===== config.mk =====
export PLATFORM = ihp-sg13g2
export DESIGN_NAME = chacha20_core_arbiter
export DESIGN_NICKNAME = d
export VERILOG_FILES = /design/src/rtl/chacha20_core_arbiter.sv
export SDC_FILE = /design/constraint.sdc
export NUM_CORES = 1
export LEC_CHECK = 0
export BUFFER_PORTS_ARGS = -buffer_cell sg13g2_buf_2
export CELL_PAD_IN_SITES_DETAIL_PLACEMENT = 0
export CELL_PAD_IN_SITES_GLOBAL_PLACEMENT = 2
export CORE_AREA = 30 30 442 445
export DETAILED_ROUTE_END_ITERATION = 12
export DIE_AREA = 0 0 472 475
export HOLD_SLACK_MARGIN = 0.06
export PLACE_DENSITY_LB_ADDON = 0.1
export SLEW_MARGIN = 20
export SYNTH_ARGS = -nofsm -noshare
export SYNTH_HDL_FRONTEND = slang
export SYNTH_SLANG_ARGS = --single-unit

===== constraint.sdc =====
create_clock -name clk -period 1.75 [get_ports clk]
set_input_delay 0.0875 -clock clk [delete_from_list [all_inputs] [get_ports clk]]
set_output_delay 0.0875 -clock clk [all_outputs]
set_load 0.005 [all_outputs]

===== src/rtl/chacha20_core_arbiter.sv =====
// chacha20_core_arbiter: round-robin sharing of one chacha20_encrypt core between two stream requesters
module chacha20_core_arbiter #(
  parameter int CNT_W = 16
) (
  input  logic             clk,
  input  logic             rst_n,
  input  logic             s0_req,
  input  logic [255:0]     s0_key,
  input  logic [31:0]      s0_counter,
  input  logic [95:0]      s0_nonce,
  input  logic [31:0]      s0_in_data,
  input  logic             s0_in_valid,
  input  logic             s0_in_last,
  output logic             s0_in_ready,
  output logic [31:0]      s0_out_data,
  output logic             s0_out_valid,
  output logic             s0_out_last,
  input  logic             s0_out_ready,
  output logic             s0_gnt,
  output logic             s0_done,
  input  logic             s1_req,
  input  logic [255:0]     s1_key,
  input  logic [31:0]      s1_counter,
  input  logic [95:0]      s1_nonce,
  input  logic [31:0]      s1_in_data,
  input  logic             s1_in_valid,
  input  logic             s1_in_last,
  output logic             s1_in_ready,
  output logic [31:0]      s1_out_data,
  output logic             s1_out_valid,
  output logic             s1_out_last,
  input  logic             s1_out_ready,
  output logic             s1_gnt,
  output logic             s1_done,
  output logic             core_start,
  output logic [255:0]     core_key,
  output logic [31:0]      core_counter,
  output logic [95:0]      core_nonce,
  output logic [31:0]      core_in_data,
  output logic             core_in_valid,
  output logic             core_in_last,
  input  logic             core_in_ready,
  input  logic [31:0]      core_out_data,
  input  logic             core_out_valid,
  input  logic             core_out_last,
  output logic             core_out_ready,
  input  logic             core_done,
  output logic [CNT_W-1:0] session_words
);
  typedef enum logic [1:0] {IDLE, LOAD, STREAM, DONE} state_t;
  state_t state;
  logic sel, last_gnt, in_closed;
  logic stream, pick, s0_on, s1_on, sel_in_valid, sel_in_last, accept;
  logic [31:0] sel_in_data;
  assign stream = state == STREAM;
  assign s0_on = stream && !sel;
  assign s1_on = stream && sel;
  // both requesting: the one not served last wins
  assign pick = (s0_req && s1_req) ? !last_gnt : s1_req;
  assign sel_in_valid = sel ? s1_in_valid : s0_in_valid;
  assign sel_in_last = sel ? s1_in_last : s0_in_last;
  assign sel_in_data = sel ? s1_in_data : s0_in_data;
  assign core_in_valid = stream && !in_closed && sel_in_valid;
  assign core_in_last = stream && sel_in_last;
  assign core_in_data = stream ? sel_in_data : '0;
  assign core_out_ready = stream && (sel ? s1_out_ready : s0_out_ready);
  assign accept = core_in_valid && core_in_ready;
  assign s0_in_ready = s0_on && !in_closed && core_in_ready;
  assign s1_in_ready = s1_on && !in_closed && core_in_ready;
  assign s0_out_valid = s0_on && core_out_valid;
  assign s1_out_valid = s1_on && core_out_valid;
  assign s0_out_last = s0_on && core_out_last;
  assign s1_out_last = s1_on && core_out_last;
  assign s0_out_data = s0_on ? core_out_data : '0;
  assign s1_out_data = s1_on ? core_out_data : '0;
  always_ff @(posedge clk or negedge rst_n)
    if (!rst_n) begin
      state <= IDLE;
      sel <= 1'b0;
      last_gnt <= 1'b1;
      in_closed <= 1'b0;
      s0_gnt <= 1'b0;
      s1_gnt <= 1'b0;
      s0_done <= 1'b0;
      s1_done <= 1'b0;
      core_start <= 1'b0;
      core_key <= '0;
      core_counter <= '0;
      core_nonce <= '0;
      session_words <= '0;
    end else begin
      core_start <= 1'b0;
      s0_done <= 1'b0;
      s1_done <= 1'b0;
      case (state)
        IDLE: if (s0_req || s1_req) begin
          state <= LOAD;
          sel <= pick;
          s0_gnt <= !pick;
          s1_gnt <= pick;
          core_start <= 1'b1;
          core_key <= pick ? s1_key : s0_key;
          core_counter <= pick ? s1_counter : s0_counter;
          core_nonce <= pick ? s1_nonce : s0_nonce;
          session_words <= '0;
          in_closed <= 1'b0;
        end
        LOAD: state <= STREAM;
        STREAM: begin
          if (accept && session_words != '1) session_words <= session_words + CNT_W'(1);
          if (accept && sel_in_last) in_closed <= 1'b1;
          if (core_done) begin
            state <= DONE;
            s0_done <= !sel;
            s1_done <= sel;
          end
        end
        DONE: begin
          state <= IDLE;
          last_gnt <= sel;
          s0_gnt <= 1'b0;
          s1_gnt <= 1'b0;
        end
        default: state <= IDLE;
      endcase
    end
endmodule

* After elaboration in Yosys (flattened, before gate mapping)
Cells that the tools add are included.
Operators by class: add/subtract/negate cells 1, multiply operators 0, divide/modulo/power cells 0, magnitude comparators 0, equality and inequality tests 8, shifts and indexed selects 0, mux-type cells 30, bitwise gates (word level) 0, reduce and logical (&&, ||, !) cells 31
Operators by type and width (number):
- 2-to-1 mux 256 bit | 1
- 2-to-1 mux 32 bit | 5
- 2-to-1 mux 96 bit | 1
- 2-to-1 mux 16 bit | 2
- case mux 16 bit (2 select lines) | 1
- logical AND 1 bit | 18
- adder 16 x 1 -> 16 bit (second input constant) | 1
- inequality test 16 bit (second input constant) | 1
- 2-to-1 mux 1 bit | 14
- case mux 2 bit (4 select lines) | 1
- case mux 1 bit (2 select lines) | 3
- AND reduction 2 bit | 3
- AND reduction 3 bit | 2
- == test 2 bit (second input constant) | 2
- logical NOT 1 bit | 4
- 2-to-1 mux 2 bit | 2
- inequality test 2 x 1 -> 1 bit (second input constant) | 2
- inequality test 2 bit (second input constant) | 2
- nonzero test 2 bit | 2
- == test 2 x 1 -> 1 bit (second input constant) | 1
- logical NOT 2 bit | 1
- logical OR 1 bit | 1
Word-level totals: register bits 410, bits in latches 0, RAM bits 0, bits in read-only memories 0, input port bits 878, output and inout port bits 510, word-level logic and storage cells 83, memories kept 0

* Longest topological paths before layout
Gate-level depths: netlist of run 1.
word-level depth 7, mapped depth 8, depth with buffers taken out 6

* Worst setup path after synthesis of run 1
OpenSTA, ideal clock, no wires.
path type register -> register, start point reg session_words[1], end point reg session_words[3], library setup time 119 ps, arrival time 1115 ps, required time 1631 ps, setup slack 516 ps, cell stages (with the launch flop) 8, buffers on the path 2, period minus slack after synthesis 1234 ps, path through dfrbpq_1 -> nand4_1 -> buf_8 -> nor4_2 -> a21o_1 -> buf_8 -> nor3_1 -> or2_1
On the way: word-level cells in the longest chain between the ends 4, elaborated cells on any way between the ends 7, those cells by class add/sub (1); eq/ne (2); mux (2); reduce/logical (2)
Ends and longest elaborated chain:
- start, declared | line 48 | output logic [CNT_W-1:0] session_words
- start signal, assigned | line 110 | if (accept && session_words != '1) session_words <= session_words + CNT_W'(1);
- branches (longest 4 deep; another with adder 16 x 1 -> 16 bit)
Parallel ways; which one is timed is not known. The select of a mux whose other input is x is not followed. A chain may end at the register's enable or synchronous reset.

* Worst setup path after layout of run 1
start point reg state[1], end point reg core_key[209]
On the way: word-level cells in the longest chain between the ends 2
Ends and longest elaborated chain:
- start, declared | line 51 | state_t state;
- start signal, assigned | line 78 | state <= IDLE;
- start signal, assigned | line 97 | state <= LOAD;
- start signal, assigned | line 108 | LOAD: state <= STREAM;
- logical NOT 2 bit | line 95 | case (state)
- AND reduction 2 bit (no line)
- end signal, assigned | line 102 | core_key <= pick ? s1_key : s0_key;
- end, declared | line 36 | output logic [255:0] core_key,
Every way passes these cells.

==> qor.yml, run 1 <==
power_uw: 45400
finalClockSkew_ps: 8.00
wl_mm: 190
dieArea_um2: 224000
drt-vias-per-instance: 5.50
p_clk_share_pct: 18.6
required_ps: 1910
grtUsageTotal_pct: 10.4
p_leak_uw: 7.14
synth_comb_area_leader: "compound AO/OA/AOI/OAI gates"
status: "completed"
fin_crit_sh_pct: 95.1
cts.sinks: 410
ys_ff_latch: 410
fmax_mhz: 601
power_frac_seq_pct: 44.6
fin_crit_ps: 1660
maxCapViolCount: 0
finalCoreUtilization_pct: 37.6
via_count: 24307
die_w_um: 472
slew_viol_final: 0
arrival_ps: 1830
path_clk_slew_ps: 30
syn_to_final_growth_pct: 87.9
dr.pass1.iters: 4
hold_viol_final: 0
internal-power_uw: 32400
io_pins: 1388
syn_area_um2: 33900
combPwrFrac_pct: 36.8
cts_tree: "built"
setup_viol: 0
crit_type: "reg2reg"
synth-compound-area-share_pct: 24.6
start_util_pct: 20.0
gr-total-overflow: 0
cts_root_buffer: "buf_16"
drc: 0
insertion_delay_ps: 300
grt_pass1_wl_mm: 248
die_y_um: 475
clock_path_buffers: 3
muxShareOfSynthArea_pct: 0.107
htreeDepth: 3
final.fill_count: 10947
seq_area_frac_synth_pct: 59.2
grt_pass1_vias: 25976
startpoint_type: "register"
swShare_pct: 28.5
dpl.hpwl_mm: 163
syn_area_per_cell_um2: 16.9
final_net_count: 5297
row_count: 109
taps: 0
path_max_fanout: 7
netSwitchingPower_uw: 12900
antenna_found_initial: 8
postRouteAntennaNets: 0
netlist_instances: 2012
drive_above_1_share_pct: 35.4
dpl.cell_count: 3587
setup-tns-final_ps: 0
port_buffers: 1387
wire_per_inst_um: 43.0
grt_max_degree: 9
cts_made_buffers: 61
coreArea_um2: 169000
drv_fanout: 0
final_cells: 4423
power.density_nw_per_um2: 712
hold_ws_ps: 134
ys.warnings.count: 1
synth_xor_area_share_pct: 0.0428
endpoint_kind: "register"
hold_class: "in2reg"
synthSimpleGateAreaFrac_pct: 5.56
drtIter0Drc: 1304
irDropWorstVdd_uv: 10300
rsz0062_at_grt: "false"
worstMarginPinSlew_ps: 318
syn-num-nets: 2890
gp_congestion: 0.659
synth_cell_type_count: 29
slew_headroom_pct: 87.3
[critical path: stages, from the launching register on]
cell	delay, ps
dfrbpq_1	210
nor2_2	110
and3_2	190
buf_8	100
buf_2	130
buf_1	170
a22oi_1	120
dlygate4sd3_1	440
o21ai_1	50
[stage by stage]
step                      worst slack [ps]  area (µm²)
after floorplan                        516       33900
after global placement                 262       48100
after detailed placement               233       48100
after CTS                             8.06       63000
after global routing                  3.07       63700
final                                 86.1       63700
[repair_timing]
action,CTS,global route
setup buffers,0,0
pin swaps,0,2
endpoints found under the setup margin,4,173
hold buffers,731,39
endpoints found under the hold margin,394,39
resized for setup,1,34
cloned,0,0
[sequential cells by signal, summed over array words and instances, names as in the netlist]
register and flops:
last_gnt 1, core_counter 32, s0_gnt 1, s1_done 1, s1_gnt 1, session_words 16
core_start 1, core_key 256, in_closed 1, sel 1, core_nonce 96, state 2
s0_done 1
[area by class of cell]
class                   count  area [µm²]  area share, %
clock buffers              66        2990           4.70
flip-flops and latches    410       20100           31.5
inverters                 394        2140           3.36
diodes                      1        5.44        0.00854
multi-input cells        1051       10300           16.1
repair buffers           2501       28200           44.3
[power by group through the flow]
stage               Sequential (µW)  Clock, µW  Combinational (µW)
global placement              20200          0               14300
CTS                           20200       8590               16700
detailed placement            20300          0               14300
floorplan                     20100          0                5380
finish                        20200       8460               16700
global route                  20500       8930               18200
[cells by family after synthesis]
family | after synthesis
DFF | 410
buffers and inverters | 551
xor gates and xnor gates | 1
muxes | 2
AOI/OAI and AO/OA | 838
and+or+nand+nor | 210
[synth_stat cells (all sizes together)]
cell type | instances | area [µm²]
nor4 | 4 | 54.4
mux2 | 2 | 36.3
dfrbpq | 410 | 20100
nand3b | 2 | 25.4
or3 | 1 | 12.7
or2 | 4 | 38.1
nand3 | 8 | 72.6
nand2 | 47 | 348
buf | 157 | 1420
a21o | 11 | 140
nand4 | 7 | 76.2
inv | 394 | 2140
nand2b | 39 | 354
nor3 | 9 | 96.2
xor2 | 1 | 14.5
o21ai | 399 | 3620
a21oi | 42 | 381
nor2 | 6 | 43.5
a22oi | 386 | 4190
nor2b | 5 | 45.4
and2 | 75 | 680
and3 | 3 | 38.1
[path summary, 6_finish.rpt]
check                        startpoint              to  slack [ps]  cells after the start
setup / recovery               state[1]   core_key[209]          90                      8
setup reg to reg               state[1]   core_key[209]          90                      8
hold reg to reg            core_key[15]    core_key[15]         290                      2
max in group asynchronous         rst_n   core_key[107]         580                      6
hold / removal             s1_nonce[42]  core_nonce[42]         130                      3
min in group asynchronous         rst_n     core_key[2]         500                      2
[placed cells by master (no fill, tap or decap), types with 2 or more instances in the layout]
master	instances
a21o_1	11
a21oi_1	42
a22oi_1	386
and2_1	74
and3_2	2
buf_1	241
buf_16	67
buf_2	1455
buf_4	16
buf_8	18
dfrbpq_1	409
dlygate4sd3_1	770
inv_1	394
mux2_1	2
nand2_1	45
nand2_2	2
nand2b_1	39
nand3_1	8
nand3b_1	2
nand4_1	7
nor2_1	5
nor2b_1	5
nor3_1	7
nor3_2	2
nor4_1	3
o21ai_1	399
or2_1	3
[metal layers]
| layer | vias up | routed length [µm] | track usage (%) |
|---|---|---|---|
| Metal3 | 530 | 91100 | 18.2 |
| Metal4 | 16 | 4280 | 0.0671 |
| Metal2 | 11713 | 94700 | 23.9 |
| Metal1 | 12048 | - | - |
| Metal5 | - | 214 | 0.0257 |
(Power assumes the default switching activity.)
==> run 2: changes to the inputs <==
Settings changed: ABC_AREA set to 1, CORE_AREA 30 30 442 445 to 30 30 439 442, DIE_AREA 0 0 472 475 to 0 0 469 472, SETUP_SLACK_MARGIN set to 0.2.
==> run 2 against run 1 <==
  * Area after synthesis rose by 4.3%
  * Critical path depth rose by 13
  * Die area fell by 1.3%
  * Synthesized cell count rose by 18%
  * Register-to-register slack improved by 30 ps
  * Via count rose by 6.2%
  * Critical path type unchanged
  * Critical endpoint is now session_words[3]
==> qor.yml, run 2 <==
dpl.cell_count: 3950
place_area_um2: 49700
yosys.area.top_type: "dfrbpq_1"
fin_crit_ps: 1630
maxCapViolCount: 0
final_area_um2: 66100
insertion_delay_ps: 300
gr-total-overflow: 0
setup_viol: 0
synth_area_leaders: "dfrbpq_1 57%, nand2_1 20%, nand3_1 8.2%"
rsz0062_at_grt: "true"
cp.depth: 21
path_clk_slew_ps: 30
hold_ws_ps: 156
final.fill_count: 10790
drtIter0Drc: 1357
top_register: "core_key"
slowest_delay_ps: 200
r2r.worst_path.cells: 21
place_ws_ps: -519
status: "completed"
crit_type: "reg2reg"
syn_to_final_growth_pct: 86.7
r2r_slack_ps: 120
worstMarginPinSlew_ps: 286
drt-vias-per-instance: 5.34
grt_pass1_wl_mm: 272
required_ps: 1930
finalClockSkew_ps: 4.58
startpoint_type: "register"
synth_common_cells: "968 x nand2_1, 410 x dfrbpq_1, 321 x nand3_1, 176 x inv_1, 144 x buf_1"
fin_crit_sh_pct: 93.4
grt_max_degree: 9
power_frac_seq_pct: 46.0
port_buffers: 1387
start_util_pct: 21.2
layout_commonest_cell: "buf_2"
antenna_found_initial: 26
via_count: 25816
p_leak_uw: 6.83
top_regs: "core_key (256), core_nonce (96), core_counter (32)"
dr.pass1.iters: 4
dieArea_um2: 221000
timing.rr.end: "session_words[3]"
synth_ff_type: "dfrbpq_1"
cts_made_buffers: 61
irDropWorstVdd_uv: 19800
p_clk_share_pct: 19.6
clock_path_buffers: 3
path_buf_inv: 15
multiInputGateArea_um2: 13200
grtUsageTotal_pct: 11.6
internal-power_uw: 31100
yosysMostFrequentCell: "nand2_1"
dpl.hpwl_mm: 178
ys_ff_latch: 410
netlist_instances: 2374
largest_reg_flops: 256
cts.sinks: 410
critPathSlowestCell: "dfrbpq_2"
layout_common_cells: "1439 x buf_2, 956 x nand2_1, 773 x dlygate4sd3_1"
gp_congestion: 0.679
swShare_pct: 28.8
seq_area_frac_synth_pct: 56.7
final_cells: 4830
synth.top_cell.area_share_pct: 56.7
path_max_fanout: 2
io_pins: 1388
cts_root_buffer: "buf_16"
endpoint_kind: "register"
syn_area_per_cell_um2: 14.9
path_common_cell: "buf_1"
hold_class: "in2async"
taps: 0
drive_above_1_share_pct: 33.5
fmax_mhz: 612
row_count: 108
netSwitchingPower_uw: 12600
cts_tree: "built"
ys.warnings.count: 1
wire_per_inst_um: 42.8
wl_mm: 207
drv_fanout: 0
cp_cell_sequence: "nand2_2 > buf_1 > buf_1 > buf_1 > buf_1 > buf_1 > buf_1 > buf_1 > buf_1 > buf_1 > buf_1 > buf_1 > buf_1 > buf_1 > buf_1 > buf_2 > nor2_2 > nor2_2 > nor3_2 > nand2_1 > nand2_1"
slew_headroom_pct: 88.6
die_y_um: 472
final_net_count: 5701
hold_viol_final: 0
power.density_nw_per_um2: 660
seqCellArea_um2: 20100
slew_viol_final: 0
die_w_um: 469
grt_pass1_vias: 27839
synth_cell_type_count: 18
drc: 0
fin_ws_ps: 116
htreeDepth: 3
arrival_ps: 1820
syn-num-nets: 3252
syn_area_um2: 35400
r2r_start: "session_words[0]"
critPathTopFamily: "buffers and inverters"
combPwrFrac_pct: 34.4
coreArea_um2: 167000
postRouteAntennaNets: 0
run 2: cell types whose count changed in the layout (fill, tap and decap cells not counted), sizes merged, moves of 42 or more:
cell | before | now
nor2 | 6 | 96
and2 | 75 | 0
a22oi | 386 | 81
nand3 | 8 | 321
a21oi | 42 | 0
nand2 | 47 | 991
o21ai | 399 | 122
inv | 394 | 176
run 2: worst max path at each step:
stage,start,to,slack (ps)
final,session_words[0],session_words[3],120
after global routing,session_words[1],session_words[3],40
after CTS,session_words[1],session_words[3],150
after detailed placement,state[0],core_key[249],-520
after global placement,session_words[0],session_words[0],50
after floorplan,session_words[1],session_words[14],130
run 2: layout make-up:
cell class,instances,area share (%)
timing repair buffer,2539,43.5
clock buffer,66,4.53
antenna,4,0.0329
sequential,410,30.4
multi-input combinational,1635,20.0
inverter,176,1.49
run 2: power groups by stage:
stage                     clock network [µW]  logic (µW)  registers (µW)
after floorplan                            0        4800           19900
after global placement                     0       13300           20100
after global routing                    9010       16400           20400
final                                   8550       15000           20100
after CTS                               8670       14800           20100
after detailed placement                   0       13400           20100
run 2: routing by layer:
metal	vias up	global-route usage [%]	routed length, µm
Metal5	-	0.0379	456
Metal4	50	0.347	4340
Metal3	532	20.4	99900
Metal2	12409	26.2	102000
Metal1	12825	-	-
run 2: cells by family (layout without fill, tap and decap cells):
logic type	Yosys count	in the layout	share of synthesized area [%]
simple gates	1432	1432	31.4
flops	410	410	56.7
buf+inv	329	2781	6.20
compound gates	203	203	5.61
other cells	0	4	0
run 2: what timing repair did:
item	in CTS	in global routing
endpoints found under the setup margin	402	276
resized for setup	45	61
pin swaps	10	11
hold buffers	773	0
setup buffers	27	11
hold endpoints to repair	390	0
run 2: stage by stage:
stage          utilization (%)  TNS (ps)  total power (µW)
6_report                  39.6         0             43600
5_1_grt                   39.6         0             45800
4_1_cts                   39.4         0             43600
3_5_place_dp              29.8    -68910             33500
3_3_place_gp              29.8         0             33400
2_1_floorplan                -         0             24700
run 2: worst reg2reg max path: cells and delay by family (launching register included):
family / cells / stage delay [ps]
flip-flops: 1 / 200
AND/OR/NAND/NOR: 6 / 370
buffers and inverters: 15 / 950
==> run 3: changes to the inputs <==
Settings changed: BUFFER_PORTS_ARGS -buffer_cell sg13g2_buf_2 to -buffer_cell sg13g2_buf_1.
==> run 3 against run 2 <==
  * Core utilization down 1.2 points
  * Clock skew rose by 6.5 ps
  * Clock power grew 0.5%
  * Register-to-register slack improved by 20 ps
  * Critical path depth decreased by 8
  * Power is 2.2% lower
  * Sequential power hardly changed
  * First-iteration DRC count shrank 14%
  * Sequential cell count is the same
  * Combinational power decreased by 6%
  * Sequential share of layout area increased by 0.95 points
  * Critical endpoint is now session_words[4]
  * Largest power group unchanged
==> qor.yml, run 3 (synthesis gave the netlist of run 2 again) <==
status: "completed"
dpl.hpwl_mm: 175
cts_root_buffer: "buf_16"
taps: 0
worstMarginPinSlew_ps: 285
fin_crit_sh_pct: 92.1
final_area_um2: 64100
dieArea_um2: 221000
drc: 0
drt-vias-per-instance: 5.29
finalCoreUtilization_pct: 38.4
path_max_fanout: 6
grt_pass1_wl_mm: 270
critPathTopFamily: "simple AND/OR/NAND/NOR gates"
coreArea_um2: 167000
layout_commonest_cell: "buf_1"
grt_max_degree: 9
hold_class: "in2reg"
antenna_found_initial: 31
crit_type: "reg2reg"
dr.pass1.iters: 4
finalClockSkew_ps: 11.1
die_y_um: 472
arrival_ps: 1800
required_ps: 1930
slew_viol_final: 0
insertion_delay_ps: 310
top_register: "core_key"
slew_headroom_pct: 88.6
path_buf_inv: 3
path_common_cell: "nor3_2"
place_area_um2: 47300
port_buffers: 1387
endpoint_kind: "register"
maxCapViolCount: 0
min-delay-start: "s1_req"
final_net_count: 5701
drv_fanout: 0
die_w_um: 469
hold_viol_final: 0
path_clk_slew_ps: 30
wl_mm: 204
drtIter0Drc: 1165
cts_made_buffers: 61
syn_to_final_growth_pct: 81.1
cp.depth: 13
power_uw: 42700
gp_congestion: 0.668
cp_cell_sequence: "inv_1 > nor3_2 > nand4_1 > nor3_2 > nand4_1 > buf_2 > nor3_2 > nand3_1 > nand2_2 > nand2_2 > buf_2 > nand2_1 > nand2_1"
r2r.worst_path.cells: 13
rsz0062_at_grt: "true"
drive_above_1_share_pct: 6.28
grt_pass1_vias: 27492
slowest_delay_ps: 190
hold_path_depth: 4
clock_path_buffers: 3
io_pins: 1388
cts_tree: "built"
crit_start: "session_words[3]"
setup-tns-final_ps: 0
largest_reg_flops: 256
via_count: 25574
htreeDepth: 3
irDropWorstVdd_uv: 27400
top_regs: "core_key (256), core_nonce (96), core_counter (32)"
layout_common_cells: "1592 x buf_1, 963 x nand2_1, 771 x dlygate4sd3_1"
setup_viol: 0
row_count: 108
gr-total-overflow: 0
startpoint_type: "register"
wire_per_inst_um: 42.2
critPathSlowestCell: "dfrbpq_2"
fmax_mhz: 621
postRouteAntennaNets: 0
grtUsageTotal_pct: 11.5
power.density_nw_per_um2: 666
r2r_start: "session_words[3]"
start_util_pct: 21.2
p_leak_uw: 6.84
cts.sinks: 410
fin_crit_ps: 1610
final.fill_count: 11021
hold_ws_ps: 175
## run 3: changes by cell type in the layout (fill, tap and decap cells not counted), sizes merged
cell / delta
buf: +2
antennanp: +6
dlygate4sd3: -2
## run 3: final timing paths
check | end | slack (ps)
worst max-delay path | session_words[4] | 140
max in group asynchronous | core_counter[15] | 960
worst max register to register | session_words[4] | 140
min in group asynchronous | core_nonce[17] | 320
worst min-delay path | core_start | 170
worst min register to register | s0_gnt | 300
## run 3: what timing repair did
action / 4_1_cts / 5_1_grt
setup buffers: 21 / 11
resized for setup: 67 / 106
pin swaps: 11 / 19
setup endpoints to repair: 181 / 291
hold buffers: 771 / 0
hold endpoints to repair: 388 / 0
## run 3: routing by layer
layer	vias to the layer above	routed length (µm)	global-route usage [%]	part of all wire, %
Metal5	-	590	0.0667	0.29
Metal3	464	99200	20.2	49
Metal2	12230	99700	25.8	49
Metal4	48	4480	0.435	2.2
Metal1	12832	-	-	-
## run 3: cell type report
cell class	instances	area, µm²	share of cell area, %
multi-input combinational	1635	13200	20.6
sequential	410	20100	31.4
timing repair buffer	2539	26800	41.7
antenna	10	54.4	0.0849
inverter	176	987	1.54
clock buffer	66	2990	4.67
## run 3: where the power goes
part / internal (µW) / switching (µW)
clock: 5480 / 3110
sequential: 18600 / 1370
combinational: 6140 / 7950
## run 3: worst min-delay path: stages
cell	delay (ps)
buf_1	60
o21ai_1	110
inv_1	40
buf_1	120
## run 3: per-stage QoR
stage / instances / worst slack, ps
floorplan: 2374 / 127
global placement: 3956 / 2.06
detailed placement: 3957 / -3.61
CTS: 4815 / 124
global route: 4834 / -49.9
finish: 4836 / 138
